<file path="src/rtl/spi_mem_sched_pkg.sv">
// rtl/spi_mem_sched_pkg.sv - shared states, SPI command opcodes and frame geometry
package spi_mem_sched_pkg;

  typedef enum logic [2:0] {
    S_IDLE,
    S_FRAME1,
    S_GAP1,
    S_FRAME2,
    S_DONE
  } sched_state_e;

  localparam logic [1:0] CMD_WR_ADDR = 2'b00;
  localparam logic [1:0] CMD_WR_DATA = 2'b01;
  localparam logic [1:0] CMD_RD_ADDR = 2'b10;
  localparam logic [1:0] CMD_RD_DATA = 2'b11;

  // Cycles in an address frame or a write-data frame: start, command, word, commit.
  function automatic int frame_len(input int aw);
    return aw + 5;
  endfunction

  // The read-data frame keeps SS_n low long enough for the slave to shift data back.
  function automatic int rd_frame_len(input int aw);
    return 2 * aw + 6;
  endfunction

  // Frame cycle index carrying the word LSB.
  function automatic int last_bit_k(input int aw);
    return aw + 3;
  endfunction

  // MISO is sampled at the edges that end these frame cycles, MSB first.
  function automatic int cap_first_k(input int aw);
    return aw + 6;
  endfunction

  function automatic int cap_last_k(input int aw);
    return 2 * aw + 5;
  endfunction

endpackage

</file>
<file path="src/rtl/spi_mem_sched_rr_arbiter.sv">
// rtl/spi_mem_sched_rr_arbiter.sv - combinational round-robin arbiter, one-hot grant
module rr_arbiter #(
  parameter int NUM_REQ = 2,
  parameter int PW      = $clog2(NUM_REQ)
) (
  input  logic [NUM_REQ-1:0] i_req,
  input  logic [PW-1:0]      i_ptr,
  output logic [NUM_REQ-1:0] o_grant
);

  logic [NUM_REQ-1:0] w_mask_hi;
  logic [NUM_REQ-1:0] w_req_hi;
  logic [NUM_REQ-1:0] w_sel;

  // Requesters strictly after the pointer get first chance; wrap to the full set otherwise.
  always_comb begin
    w_mask_hi = '0;
    for (int i = 0; i < NUM_REQ; i++) begin
      w_mask_hi[i] = (PW'(i) > i_ptr);
    end
  end

  assign w_req_hi = i_req & w_mask_hi;
  assign w_sel    = (|w_req_hi) ? w_req_hi : i_req;
  // Isolate the lowest set bit of the chosen candidate set.
  assign o_grant  = w_sel & (~w_sel + 1'b1);

endmodule

</file>
<file path="src/rtl/spi_mem_sched.sv">
// rtl/spi_mem_sched.sv - round-robin scheduler issuing atomic two-frame SPI memory transactions
module spi_mem_sched
  import spi_mem_sched_pkg::*;
#(
  parameter int NUM_REQ   = 2,
  parameter int ADDR_SIZE = 8
) (
  input  logic                         clk,
  input  logic                         rst,
  input  logic [NUM_REQ-1:0]           req_valid,
  output logic [NUM_REQ-1:0]           req_ready,
  input  logic [NUM_REQ-1:0]           req_rw,
  input  logic [NUM_REQ*ADDR_SIZE-1:0] req_addr,
  input  logic [NUM_REQ*ADDR_SIZE-1:0] req_wdata,
  output logic                         rsp_valid,
  output logic [$clog2(NUM_REQ)-1:0]   rsp_id,
  output logic [ADDR_SIZE-1:0]         rsp_rdata,
  output logic                         busy,
  output logic                         MOSI,
  output logic                         SS_n,
  input  logic                         MISO
);

  localparam int IW = $clog2(NUM_REQ);
  localparam int FW = ADDR_SIZE + 2;

  localparam logic [4:0] LP_K_LAST_BIT  = 5'(last_bit_k(ADDR_SIZE));
  localparam logic [4:0] LP_K_END_SHORT = 5'(frame_len(ADDR_SIZE) - 1);
  localparam logic [4:0] LP_K_END_RD    = 5'(rd_frame_len(ADDR_SIZE) - 1);
  localparam logic [4:0] LP_K_CAP_FIRST = 5'(cap_first_k(ADDR_SIZE));
  localparam logic [4:0] LP_K_CAP_LAST  = 5'(cap_last_k(ADDR_SIZE));

  sched_state_e         r_state;
  logic [IW-1:0]        r_ptr;
  logic [IW-1:0]        r_id;
  logic                 r_rw;
  logic [ADDR_SIZE-1:0] r_addr;
  logic [ADDR_SIZE-1:0] r_wdata;
  logic [ADDR_SIZE-1:0] r_shift;
  logic [4:0]           r_k;
  logic                 r_ss_n;
  logic                 r_mosi;
  logic                 r_rsp_valid;
  logic [IW-1:0]        r_rsp_id;
  logic [ADDR_SIZE-1:0] r_rsp_rdata;
  logic                 r_busy;

  logic [NUM_REQ-1:0]   w_grant;
  logic [IW-1:0]        w_gidx;
  logic                 w_grw;
  logic [ADDR_SIZE-1:0] w_gaddr;
  logic [ADDR_SIZE-1:0] w_gwdata;
  logic [FW-1:0]        w_word1;
  logic [FW-1:0]        w_word2;
  logic [4:0]           w_k_next;
  logic [4:0]           w_k_end2;
  logic                 w_in_cap;
  logic [ADDR_SIZE-1:0] w_cap;

  rr_arbiter #(
    .NUM_REQ (NUM_REQ),
    .PW      (IW)
  ) u_arb (
    .i_req   (req_valid),
    .i_ptr   (r_ptr),
    .o_grant (w_grant)
  );

  // Select the granted requester's fields from the packed request buses.
  always_comb begin
    w_gidx   = '0;
    w_grw    = 1'b0;
    w_gaddr  = '0;
    w_gwdata = '0;
    for (int i = 0; i < NUM_REQ; i++) begin
      if (w_grant[i]) begin
        w_gidx   = IW'(i);
        w_grw    = req_rw[i];
        w_gaddr  = req_addr[i*ADDR_SIZE +: ADDR_SIZE];
        w_gwdata = req_wdata[i*ADDR_SIZE +: ADDR_SIZE];
      end
    end
  end

  // Grants are only offered while idle so a transaction's two frames stay back to back.
  assign req_ready = (r_state == S_IDLE) ? w_grant : '0;

  assign w_word1  = {(r_rw ? CMD_RD_ADDR : CMD_WR_ADDR), r_addr};
  assign w_word2  = r_rw ? {CMD_RD_DATA, {ADDR_SIZE{1'b0}}} : {CMD_WR_DATA, r_wdata};
  assign w_k_next = r_k + 5'd1;
  assign w_k_end2 = r_rw ? LP_K_END_RD : LP_K_END_SHORT;
  assign w_in_cap = r_rw && (r_k >= LP_K_CAP_FIRST) && (r_k <= LP_K_CAP_LAST);
  assign w_cap    = {r_shift[ADDR_SIZE-2:0], MISO};

  // MOSI for frame cycle k: start 0, command bit, word MSB..LSB, then 0 for commit and beyond.
  function automatic logic frame_bit(input logic [FW-1:0] word, input logic [4:0] k);
    logic [FW-1:0] shifted;
    logic          b;
    b       = 1'b0;
    shifted = word >> (LP_K_LAST_BIT - k);
    if (k == 5'd1) begin
      b = word[FW-1];
    end else if ((k >= 5'd2) && (k <= LP_K_LAST_BIT)) begin
      b = shifted[0];
    end
    return b;
  endfunction

  // Sequencer: arbitration, frame generation, MISO capture and response; all outputs registered.
  always_ff @(posedge clk) begin
    if (rst) begin
      r_state     <= S_IDLE;
      r_ptr       <= IW'(NUM_REQ - 1);
      r_id        <= '0;
      r_rw        <= 1'b0;
      r_addr      <= '0;
      r_wdata     <= '0;
      r_shift     <= '0;
      r_k         <= '0;
      r_ss_n      <= 1'b1;
      r_mosi      <= 1'b0;
      r_rsp_valid <= 1'b0;
      r_rsp_id    <= '0;
      r_rsp_rdata <= '0;
      r_busy      <= 1'b0;
    end else begin
      r_rsp_valid <= 1'b0;
      case (r_state)
        S_IDLE: begin
          if (|w_grant) begin
            r_ptr   <= w_gidx;
            r_id    <= w_gidx;
            r_rw    <= w_grw;
            r_addr  <= w_gaddr;
            r_wdata <= w_gwdata;
            r_k     <= '0;
            r_ss_n  <= 1'b0;
            r_mosi  <= 1'b0;
            r_busy  <= 1'b1;
            r_state <= S_FRAME1;
          end
        end
        S_FRAME1: begin
          if (r_k == LP_K_END_SHORT) begin
            r_ss_n  <= 1'b1;
            r_mosi  <= 1'b0;
            r_state <= S_GAP1;
          end else begin
            r_k    <= w_k_next;
            r_mosi <= frame_bit(w_word1, w_k_next);
          end
        end
        S_GAP1: begin
          r_k     <= '0;
          r_shift <= '0;
          r_ss_n  <= 1'b0;
          r_mosi  <= 1'b0;
          r_state <= S_FRAME2;
        end
        S_FRAME2: begin
          if (w_in_cap) begin
            r_shift <= w_cap;
          end
          if (r_k == w_k_end2) begin
            r_ss_n      <= 1'b1;
            r_mosi      <= 1'b0;
            r_rsp_valid <= 1'b1;
            r_rsp_id    <= r_id;
            r_rsp_rdata <= r_rw ? w_cap : '0;
            r_state     <= S_DONE;
          end else begin
            r_k    <= w_k_next;
            r_mosi <= frame_bit(w_word2, w_k_next);
          end
        end
        S_DONE: begin
          r_busy  <= 1'b0;
          r_state <= S_IDLE;
        end
        default: begin
          r_ss_n  <= 1'b1;
          r_mosi  <= 1'b0;
          r_busy  <= 1'b0;
          r_state <= S_IDLE;
        end
      endcase
    end
  end

  assign rsp_valid = r_rsp_valid;
  assign rsp_id    = r_rsp_id;
  assign rsp_rdata = r_rsp_rdata;
  assign busy      = r_busy;
  assign MOSI      = r_mosi;
  assign SS_n      = r_ss_n;

endmodule

</file>
<file path="config.mk">
export PLATFORM = ihp-sg13g2
export DESIGN_NAME = spi_mem_sched
export DESIGN_NICKNAME = d
export VERILOG_FILES = /design/src/rtl/spi_mem_sched_pkg.sv /design/src/rtl/spi_mem_sched_rr_arbiter.sv /design/src/rtl/spi_mem_sched.sv
export SDC_FILE = /design/constraint.sdc
export NUM_CORES = 1
export LEC_CHECK = 0
export BUFFER_PORTS_ARGS = -buffer_cell sg13g2_buf_1
export CAP_MARGIN = 20
export CORE_MARGIN = 20
export CORE_UTILIZATION = 45
export DETAILED_ROUTE_END_ITERATION = 7
export HOLD_SLACK_MARGIN = 0.08
export PLACE_DENSITY_LB_ADDON = 0.25
export SETUP_SLACK_MARGIN = 0.4
export SLEW_MARGIN = 15
export SYNTH_ARGS = -nofsm -noshare
export SYNTH_HDL_FRONTEND = slang
export SYNTH_SLANG_ARGS = --single-unit
</file>
<file path="constraint.sdc">
create_clock -name clk -period 2.8 [get_ports clk]
set_input_delay 0.42 -clock clk [delete_from_list [all_inputs] [get_ports clk]]
set_output_delay 0.42 -clock clk [all_outputs]
set_load 0.1 [all_outputs]
</file>
* Word-level counts from Yosys, hierarchy flattened
Index checks and enable logic that the tools add are counted.
** Operators by class
- Add/sub/neg operators :: 3
- $lt $le $gt $ge :: 5
- Eq/ne operators :: 13
- Shift operators :: 2
- Mux-type cells :: 37
- Bitwise operators :: 6
- Reductions and logical operators :: 18
** Operators by type and width (number)
- 8-bit 2-to-1 mux :: 5
- 5-bit 2-to-1 mux :: 4
- 5-bit case mux with 4 select lines :: 1
- 10-bit by 5-bit right shift with 1-bit output :: 2
- 1-bit 2-to-1 mux :: 14
- 7-bit case mux with 2 select lines :: 1
- 3-bit case mux with 4 select lines :: 1
- 10-bit 2-to-1 mux :: 1
- 2-bit inequality test, second input constant :: 5
- 2-bit AND reduction :: 5
- 3-bit 2-to-1 mux :: 3
- 4-bit AND reduction :: 2
- 7-bit 2-to-1 mux :: 1
- 3-bit by 2-bit == test with 1-bit output, second input constant :: 2
- 2-bit 2-to-1 mux :: 3
- 2-bit OR reduction :: 3
- 5-bit by 1-bit adder with 5-bit output, second input constant :: 1
- 5-bit by 1-bit == test with 1-bit output, second input constant :: 1
- 5-bit by 4-bit == test with 1-bit output, second input constant :: 1
- 5-bit == test :: 1
- 5-bit by 2-bit >= comparator with 1-bit output, second input constant :: 1
- 5-bit by 4-bit >= comparator with 1-bit output, second input constant :: 1
- 5-bit by 4-bit less-or-equal comparator with 1-bit output, second input constant :: 1
- 5-bit less-or-equal comparator, second input constant :: 1
- 18 further kinds :: 23
** Storage, ports and cells
- Register bits :: 47
- Bits of input ports :: 39
- Output and inout bits :: 15
- Word-level logic and storage cells :: 98

* Depth between registers and ports, before layout
Gate-level depths: netlist of run 1.
- Depth in word-level cells :: 10
- Depth in mapped cells :: 7
- Depth with buffers taken out :: 5

* Hierarchy
From an unflattened synthesis of run 1, not the netlist that was laid out.
** Second synthesis, totals
- Cell total of the unflattened synthesis :: 279
- Area, all modules :: 4849.5 µm²
** By module, submodules not included
- spi_mem_sched :: times used 1, cells each 275, area each 4816.9 µm², sequential area each 2302.5 µm²
- rr_arbiter :: times used 1, cells each 4, area each 32.7 µm², sequential area each 0.0 µm²

* Worst setup path before layout of run 1
OpenSTA, ideal clock, no wires.
- Path type :: input to output
- Start point :: in req_valid[0]
- End point :: out req_ready[0]
- Arrival time :: 1.127 ns
- Required time :: 2.380 ns
- Slack :: 1.253 ns
- Stages :: 4
- Path buffers :: 1
- Cells stage by stage :: inv_1 a21oi_2 buf_1 and2_1
** On the way
- Longest elaborated chain between the ends :: 7
** RTL lines
- start, declared :: line spi_mem_sched.sv:10 : input logic [NUM_REQ-1:0] req_valid,
- 2-bit AND :: line spi_mem_sched_rr_arbiter.sv:23 : assign w_req_hi = i_req & w_mask_hi;
- 2-bit OR reduction :: line spi_mem_sched_rr_arbiter.sv:24 : assign w_sel = (|w_req_hi) ? w_req_hi : i_req;
- 2-bit 2-to-1 mux (*) :: line spi_mem_sched_rr_arbiter.sv:24
- 2-bit inverter :: line spi_mem_sched_rr_arbiter.sv:26 : assign o_grant = w_sel & (~w_sel + 1'b1);
- 2-bit by 1-bit adder with 2-bit output :: line spi_mem_sched_rr_arbiter.sv:26
- 2-bit AND (*) :: line spi_mem_sched_rr_arbiter.sv:26
- 2-bit 2-to-1 mux (*) :: line spi_mem_sched.sv:86 : assign req_ready = (r_state == S_IDLE) ? w_grant : '0;
- end, declared :: line spi_mem_sched.sv:11 : output logic [NUM_REQ-1:0] req_ready,
Mark *: on every way between the ends. The rest lies on a longest branch, timed or not.

* Worst setup path in the final report of run 1
- Start point :: in req_valid[1]
- End point :: out req_ready[1]
Same word-level chain as after synthesis.

==> impl_metrics.json, run 1 <==
{
  "hold_path_class": "flip-flop to flip-flop",
  "max_freq_ghz": 0.553,
  "grt_max_degree": 9,
  "synthCells": 285,
  "cts_setup_buffers": 0,
  "cts_sinks": 47,
  "n_fill_cell": 609,
  "synth.distinct_cells": 33,
  "cts_root_buf": "buf_4",
  "worstSetupStartpointType": "input port",
  "cp_max_fo": 8,
  "outcome": "finished clean",
  "finalCritPeriodShare": 0.646,
  "final_common_cell": "buf_1",
  "multi_input_area_sq_um": 2190,
  "grt_pass1_vias": 2438,
  "final_cell_mix": "buf_1 (80), dfrbpq_1 (47), tiehi (47)",
  "syn_area_sq_um": 4820,
  "routed_wl_mm": 8.97,
  "final_util": 0.551,
  "start_util": 0.475,
  "yosys_warnings": 1,
  "path_clk_slew_ps": 40,
  "path_class": "input port to output port",
  "gp_congestion": 0.528,
  "die_w_microns": 144,
  "ys.flop_type": "dfrbpq_1",
  "synth-compound-area-share": 0.168,
  "critPathRequiredTime_ps": 2380,
  "final_max_slew_viol_count": 0,
  "synth_simple_gate_area_frac": 0.219,
  "wire_per_inst_microns": 22.6,
  "cts_resized": 0,
  "dp_hpwl_mm": 7.31,
  "rsz0062_at_grt": "no",
  "via_count": 2307,
  "grt-ovfl-total": 0,
  "h-tree-depth": 3,
  "grt_pass1_wl_mm": 15.0,
  "slew_headroom": 0.828,
  "final_net_count": 437,
  "tapCellCount": 0,
  "std_cell_rows": 26,
  "cellPowerDensity_nw_per_um2": 240,
  "end_kind": "output port",
  "fin_area_sq_um": 5580,
  "first_iter_violations": 111,
  "fp.dieH_microns": 144,
  "synth.ff_latch_count": 47,
  "antenna_found_initial": 0,
  "drc": 0,
  "synth-xor-area-share": 0.00602,
  "setup_tns_ps": 0,
  "numCtsBuffers": 9,
  "coreArea_sq_um": 10100,
  "period_minus_slack_ps": 1810,
  "clkLatencyLatePin_ps": 220,
  "avgSynthCellArea_sq_um": 16.9,
  "n_antenna_cell": 0,
  "placed_area_sq_um": 5450,
  "ctsHoldBuffers": 0,
  "tightest_slew_ps": 432,
  "layout-drive-gt1-share": 0.0378,
  "grt_usage": 0.0641,
  "die-area_sq_um": 20600,
  "max_cap_violations": 0,
  "clockBufferDepth": 2,
  "synthMuxAreaShare": 0.0609,
  "regArea_sq_um": 2300,
  "ir_drop_v": 0.00238,
  "port_buffers": 53,
  "arrival_ps": 1390,
  "synth_comb_area_leader": "simple AND/OR/NAND/NOR gates",
  "drt_first_pass_iters": 4,
  "drv_fanout": 0,
  "drtAntennaViolNets": 0,
  "pin_count": 54,
  "area_growth_pct": 15.8,
  "place_ws_ps": 991,
  "synth-seq-area-share": 0.477,
  "hold_viol_final": 0,
  "setup_viol": 0,
  "fin_ws_ps": 992,
  "viasPerCell": 5.81,
  "p_leak_nw": 299,
  "finClkSkew_ps": 5.21,
  "cts_tree": "built"
}
## routing by layer
metal,GRT usage,wire [microns],up-vias
Metal1,-,-,1248
Metal2,0.166,4860,1017
Metal3,0.0981,3920,42
Metal4,0,197,0
Metal5,0,0,-
## registers in the layout, indices dropped and copies added, names as in the netlist
signal / flops
rsp_valid: 1
r_k: 5
r_shift: 7
r_ptr: 1
MOSI: 1
r_state: 3
r_wdata: 8
r_id: 1
r_addr: 8
rsp_id: 1
SS_n: 1
r_rw: 1
rsp_rdata: 8
busy: 1
## critical path: stages
cell and delay (ps):
buf_1 90, inv_1 40, a21oi_1 210, and2_1 250, buf_1 390
## power by group
part	internal, mW	switching [mW]	total, mW
combinational	0.0464	0.0821	0.129
sequential	0.938	0.0110	0.949
clock	0.119	0.141	0.260
total	1.10	0.234	1.34
## kinds of logic after synthesis
| family | after synthesis |
|---|---|
| xor gates and xnor gates | 2 |
| DFF | 47 |
| buffers and inverters | 30 |
| muxes | 14 |
| AOI/OAI and AO/OA | 76 |
| and+or+nand+nor | 115 |
| other | 1 |
## worst paths after layout
| kind | start | depth (start not counted) | to | slack, ps |
|---|---|---|---|---|
| max | req_valid[1] | 5 | req_ready[1] | 990 |
| min | rsp_rdata[2] | 2 | rsp_rdata[2] | 300 |
| max reg2reg | r_k[0] | 7 | MOSI | 1470 |
| min reg2reg | rsp_rdata[2] | 2 | rsp_rdata[2] | 300 |
## through the flow
step | hold WS [ps] | cells | power (mW)
after floorplan | 283 | 331 | 1.06
after global placement | 292 | 387 | 1.09
after detailed placement | 295 | 387 | 1.09
after CTS | 308 | 397 | 1.35
after global routing | 319 | 397 | 1.39
final | 304 | 397 | 1.34
## synthesized netlist by cell type, types with 2 or more instances
cell	number	share of area
buf_1	8	0.012
buf_2	7	0.013
nor2b_1	13	0.024
inv_1	6	0.0068
nand2_1	10	0.015
nor2_1	22	0.033
nand4_1	11	0.025
or4_1	3	0.0090
nor3_1	16	0.030
mux2_1	12	0.045
nor2b_2	2	0.0053
nand3_1	7	0.013
dfrbpq_1	47	0.48
nand2b_1	9	0.017
or2_1	3	0.0056
buf_8	4	0.020
and2_1	11	0.021
nor4_1	3	0.0068
a221oi_1	14	0.042
a21oi_1	29	0.055
buf_4	5	0.015
mux4_1	2	0.016
o21ai_1	21	0.040
a21o_1	9	0.024
and3_1	2	0.0053
a21oi_2	2	0.0060
## cell type report
| class | instances | area share |
|---|---|---|
| timing repair buffer | 80 | 0.104 |
| tie | 47 | 0.0611 |
| sequential | 47 | 0.412 |
| clock inverter | 1 | 0.000975 |
| clock buffer | 9 | 0.0234 |
| multi-input combinational | 207 | 0.392 |
| inverter | 6 | 0.00585 |
Power figures use the tool's default switching activity.
==> run 2, diff against run 1 <==
==> constraint.sdc (replaced) <==
create_clock -name clk -period 1.5 [get_ports clk]
set_input_delay 0.225 -clock clk [delete_from_list [all_inputs] [get_ports clk]]
set_output_delay 0.225 -clock clk [all_outputs]
set_load 0.1 [all_outputs]
==> run 2 against run 1 <==
  * Combinational power is 120% higher
  * Via count grew 6.2%
  * Critical path depth decreased by 1
  * Clock skew rose by 1.1 ps
  * Worst hold slack lost 140 ps
  * Setup slack worse by 620 ps
  * Die area stayed put
  * Global-route usage is 0.095 points higher
  * Critical endpoint unchanged
  * Largest cell class unchanged
==> impl_metrics.json, run 2 (synthesized netlist as in run 1, its figures left out) <==
{
  "outcome": "finished clean",
  "cts_root_buf": "buf_4",
  "arrival_ps": 900,
  "setup_tns_ps": 0,
  "cellPowerDensity_nw_per_um2": 419,
  "max_freq_ghz": 0.886,
  "coreArea_sq_um": 10100,
  "gp_congestion": 0.521,
  "wl_metal2_mm": 5.48,
  "die_w_microns": 144,
  "start_util": 0.475,
  "regArea_sq_um": 2320,
  "ir_drop_v": 0.00586,
  "die-area_sq_um": 20600,
  "final_max_slew_viol_count": 0,
  "numCtsBuffers": 9,
  "p_total_mw": 2.55,
  "period_minus_slack_ps": 1130,
  "dr_wl_metal4_microns": 283,
  "h-tree-depth": 3,
  "grt_pass1_wl_mm": 15.1,
  "metal3_length_mm": 4.26,
  "drc": 0,
  "area_growth_pct": 26.3,
  "rsz0062_at_grt": "yes",
  "slew_headroom": 0.827,
  "critPathRequiredTime_ps": 1270,
  "multi_input_area_sq_um": 2290,
  "n_antenna_cell": 0,
  "fin_ws_ps": 372,
  "setup_viol": 0,
  "p_comb_frac": 0.111,
  "grt-ovfl-total": 0,
  "drv_fanout": 0,
  "drtAntennaViolNets": 0,
  "fp.dieH_microns": 144,
  "hold_viol_final": 0,
  "max_cap_violations": 0,
  "cts_sinks": 47,
  "path_clk_slew_ps": 50,
  "finalCritPeriodShare": 0.752,
  "final_net_count": 469,
  "clkLatencyLatePin_ps": 230,
  "first_iter_violations": 132,
  "clockBufferDepth": 2,
  "grt_pass1_vias": 2470,
  "finClkSkew_ps": 6.34,
  "place_ws_ps": 237,
  "tapCellCount": 0,
  "layout-drive-gt1-share": 0.135,
  "via_count": 2450,
  "n_fill_cell": 544,
  "wire_per_inst_microns": 23.4,
  "grt_max_degree": 9,
  "switching_power_mw": 0.459,
  "pin_count": 54,
  "end_kind": "output port",
  "final_common_cell": "buf_1",
  "p_int_mw": 2.09,
  "antenna_found_initial": 0,
  "path_class": "flip-flop to output port",
  "grt_usage": 0.0650,
  "worstSetupStartpointType": "flip-flop",
  "final_cell_mix": "buf_1 (95), tiehi (47), dfrbpq_1 (40)",
  "std_cell_rows": 26,
  "cts_tree": "built",
  "drt_first_pass_iters": 4,
  "tightest_slew_ps": 434,
  "cp_max_fo": 3,
  "viasPerCell": 5.71,
  "top_layer_used": "Metal4",
  "power_frac_seq": 0.696,
  "ctsHoldBuffers": 0,
  "dp_hpwl_mm": 7.58,
  "p_leak_nw": 283,
  "port_buffers": 53,
  "routed_wl_mm": 10.0,
  "hold_path_class": "input port to flip-flop",
  "swShare": 0.180,
  "p_clk_frac": 0.193
}
==> run 2: changes by cell type in the layout (fill, tap and decap cells not counted), moves of 4 or more <==
cell	before	now
buf_1	80	95
buf_8	0	5
buf_4	9	13
buf_2	0	7
dfrbpq_1	47	40
dfrbpq_2	0	7
==> run 2: what timing repair did <==
action / CTS / global route
gates resized for setup: 18 / 31
setup buffers: 15 / 15
pin swaps: 4 / 11
endpoints found under the setup margin: 41 / 39
==> run 2: worst paths after layout <==
kind,from,slack [ps],end,cells past startpoint
hold reg to reg,rsp_rdata[3],310,rsp_rdata[3],2
setup / recovery,r_state[2],370,req_ready[1],4
setup reg to reg,r_state[2],390,r_addr[1],7
hold / removal,req_wdata[10],160,r_wdata[2],3
==> run 2: through the flow <==
stage / cell area (sq um) / instances / utilization / hold WS, ps
after floorplan: 5160 / 331 / - / 283
after global placement: 5490 / 389 / 0.541 / 290
after detailed placement: 5490 / 389 / 0.541 / 294
after CTS: 5810 / 414 / 0.572 / 145
after global routing: 6090 / 429 / 0.600 / 148
final: 6090 / 429 / 0.600 / 165
==> run 2: final cells by class <==
type / count / share of cell area
Timing Repair Buffer: 112 / 0.160
Inverter: 6 / 0.00536
Tie cell: 47 / 0.0560
Clock buffer: 9 / 0.0215
Multi-Input combinational cell: 207 / 0.376
Sequential cell: 47 / 0.380
Clock inverter: 1 / 0.000894
==> run 2: power groups by stage <==
stage	Clock, mW	Sequential [mW]	Combinational (mW)
5_1_grt	0.554	1.78	0.310
2_1_floorplan	0	1.80	0.172
3_5_place_dp	0	1.80	0.241
4_1_cts	0.512	1.78	0.255
3_3_place_gp	0	1.80	0.237
6_report	0.492	1.78	0.285
==> run 2: critical path: stages (launching register included) <==
cell and delay (ps):
dfrbpq_2 200, nor3_2 130, buf_2 110, and2_2 130, buf_16 100
==> run 2: per-layer routing <==
metal	up-vias	track usage
Metal1	1303	-
Metal2	1095	0.160
Metal3	52	0.106
Metal4	0	0.000690
Metal5	-	0
==> run 3, diff against run 2 <==
==> constraint.sdc (replaced) <==
create_clock -name clk -period 1 [get_ports clk]
set_input_delay 0.15 -clock clk [delete_from_list [all_inputs] [get_ports clk]]
set_output_delay 0.15 -clock clk [all_outputs]
set_load 0.1 [all_outputs]
==> run 3 against run 2 <==
  * The flow now finishes with violations (setup timing)
  * Global-route usage grew 1.3 points
  * Clock-buffer cell count rose by 6
  * Total power rose by 63%
  * Clock skew grew 6.2 ps
  * First-iteration DRC count up 67%
  * Design area is 25% higher
  * Non-clock buffer count up 53
  * Register-to-register slack lost 560 ps
  * Utilization is 15 points higher
  * Die area is the same
==> impl_metrics.json, run 3 (synthesized netlist as in run 1, its figures left out) <==
{
  "layout-drive-gt1-share": 0.309,
  "cellPowerDensity_nw_per_um2": 546,
  "cts_root_buf": "buf_4",
  "reg2reg_slack_ps": -170,
  "p_leak_nw": 237,
  "die-area_sq_um": 20600,
  "outcome": "finished, violations left",
  "grt_pass1_wl_mm": 18.0,
  "dp_cells": 427,
  "first_iter_violations": 220,
  "grt_usage": 0.0784,
  "area_growth_pct": 57.7,
  "tapCellCount": 0,
  "final_max_slew_viol_count": 0,
  "hold_viol_final": 0,
  "antenna_found_initial": 0,
  "drc": 0,
  "drt_first_pass_iters": 4,
  "gp_congestion": 0.509,
  "pin_count": 54,
  "violations": "setup timing",
  "final_cell_mix": "buf_1 (105), tiehi (47), buf_8 (28)",
  "end_kind": "flip-flop",
  "hp-start": "MISO",
  "final_common_cell": "buf_1",
  "grt-ovfl-total": 0,
  "clkLatencyLatePin_ps": 240,
  "r2r_cells": 7,
  "start_util": 0.475,
  "path_class": "flip-flop to flip-flop",
  "via_count": 2923,
  "routed_wl_mm": 13.0,
  "setup_viol": 46,
  "std_cell_rows": 26,
  "n_antenna_cell": 0,
  "numCtsBuffers": 9,
  "fin_ws_ps": -174,
  "final_net_count": 522,
  "grt_max_degree": 9,
  "h-tree-depth": 3,
  "wire_per_inst_microns": 26.7,
  "r2r-end": "r_wdata[4]",
  "worstSetupStartpointType": "flip-flop",
  "viasPerCell": 5.99,
  "holdWs_ps": 129,
  "max_cap_violations": 0,
  "cts_tree": "built",
  "min_path_cells": 3,
  "die_w_microns": 144,
  "period_minus_slack_ps": 1170,
  "hold_path_class": "input port to flip-flop",
  "arrival_ps": 1280,
  "slew_headroom": 0.907,
  "rr_startpoint": "r_state[0]",
  "finalCritPeriodShare": 1.17,
  "dp_hpwl_mm": 8.17,
  "path_clk_slew_ps": 60,
  "coreArea_sq_um": 10100,
  "critPathRequiredTime_ps": 1100,
  "grt_pass1_vias": 2720,
  "clockBufferDepth": 2,
  "cts_sinks": 47,
  "ir_drop_v": 0.00598,
  "instances_no_fill": 488,
  "fp.dieH_microns": 144,
  "cp_max_fo": 7,
  "tightest_slew_ps": 234,
  "min_to": "rsp_rdata[0]",
  "rsz0062_at_grt": "yes",
  "drv_fanout": 0,
  "drtAntennaViolNets": 0,
  "max_freq_ghz": 0.852,
  "finClkSkew_ps": 12.6,
  "port_buffers": 53,
  "p_total_mw": 4.15
}
-- run 3: per-layer routing --
| layer | wire, microns | GRT usage |
|---|---|---|
| Metal4 | 930 | 0.000690 |
| Metal2 | 7310 | 0.224 |
| Metal5 | 0 | 0 |
| Metal3 | 4800 | 0.104 |
-- run 3: worst max-delay path by stage --
stage | startpoint | endpoint | slack, ps | cells past startpoint
after floorplan | r_k[4] | rsp_rdata[1] | 40 | 6
after global placement | r_k[0] | MOSI | -50 | 6
after detailed placement | r_k[0] | MOSI | -40 | 6
after CTS | r_state[1] | req_ready[0] | -130 | 5
after global routing | r_state[0] | req_ready[0] | -220 | 5
final | r_state[0] | r_wdata[4] | -170 | 7
-- run 3: area by class of cell --
cell class                 instances  area (sq um)
clock buffer                      15           174
clock inverter                     1          5.44
tie                               47           341
fill                             401          2540
multi-input combinational        207          2480
sequential                        47          2340
inverter                           6          32.7
timing repair buffer             165          2240
-- run 3: power by group --
part           switching, mW  internal, mW
Sequential            0.0462          2.63
Combinational          0.313         0.298
Clock                  0.463         0.402
Total                  0.823          3.33
-- run 3: per-stage QoR --
stage,setup TNS [ps],utilization,instance area (sq um),setup WS (ps)
after CTS,-960,0.711,7210,-128
after global placement,-56.2,0.599,6080,-46.5
after global routing,-6540,0.750,7610,-218
after detailed placement,-251,0.599,6080,-39.3
after floorplan,0,-,5430,43.2
final,-4520,0.750,7610,-174
-- run 3: worst max-delay path, stage by stage (launching register included) --
cell and delay, ps:
dfrbpq_2 200, nor3_2 150, buf_1 100, buf_2 90, nor2b_2 200, buf_8 130
o21ai_1 60, a21oi_1 100
-- run 3: timing repair --
item                       in CTS  in global routing
hold buffers                    5                  0
setup endpoints to repair      62                 62
resized for setup              87                 41
pin swaps                      30                 32
setup buffers                  26                 14
hold endpoints to repair        5                  0
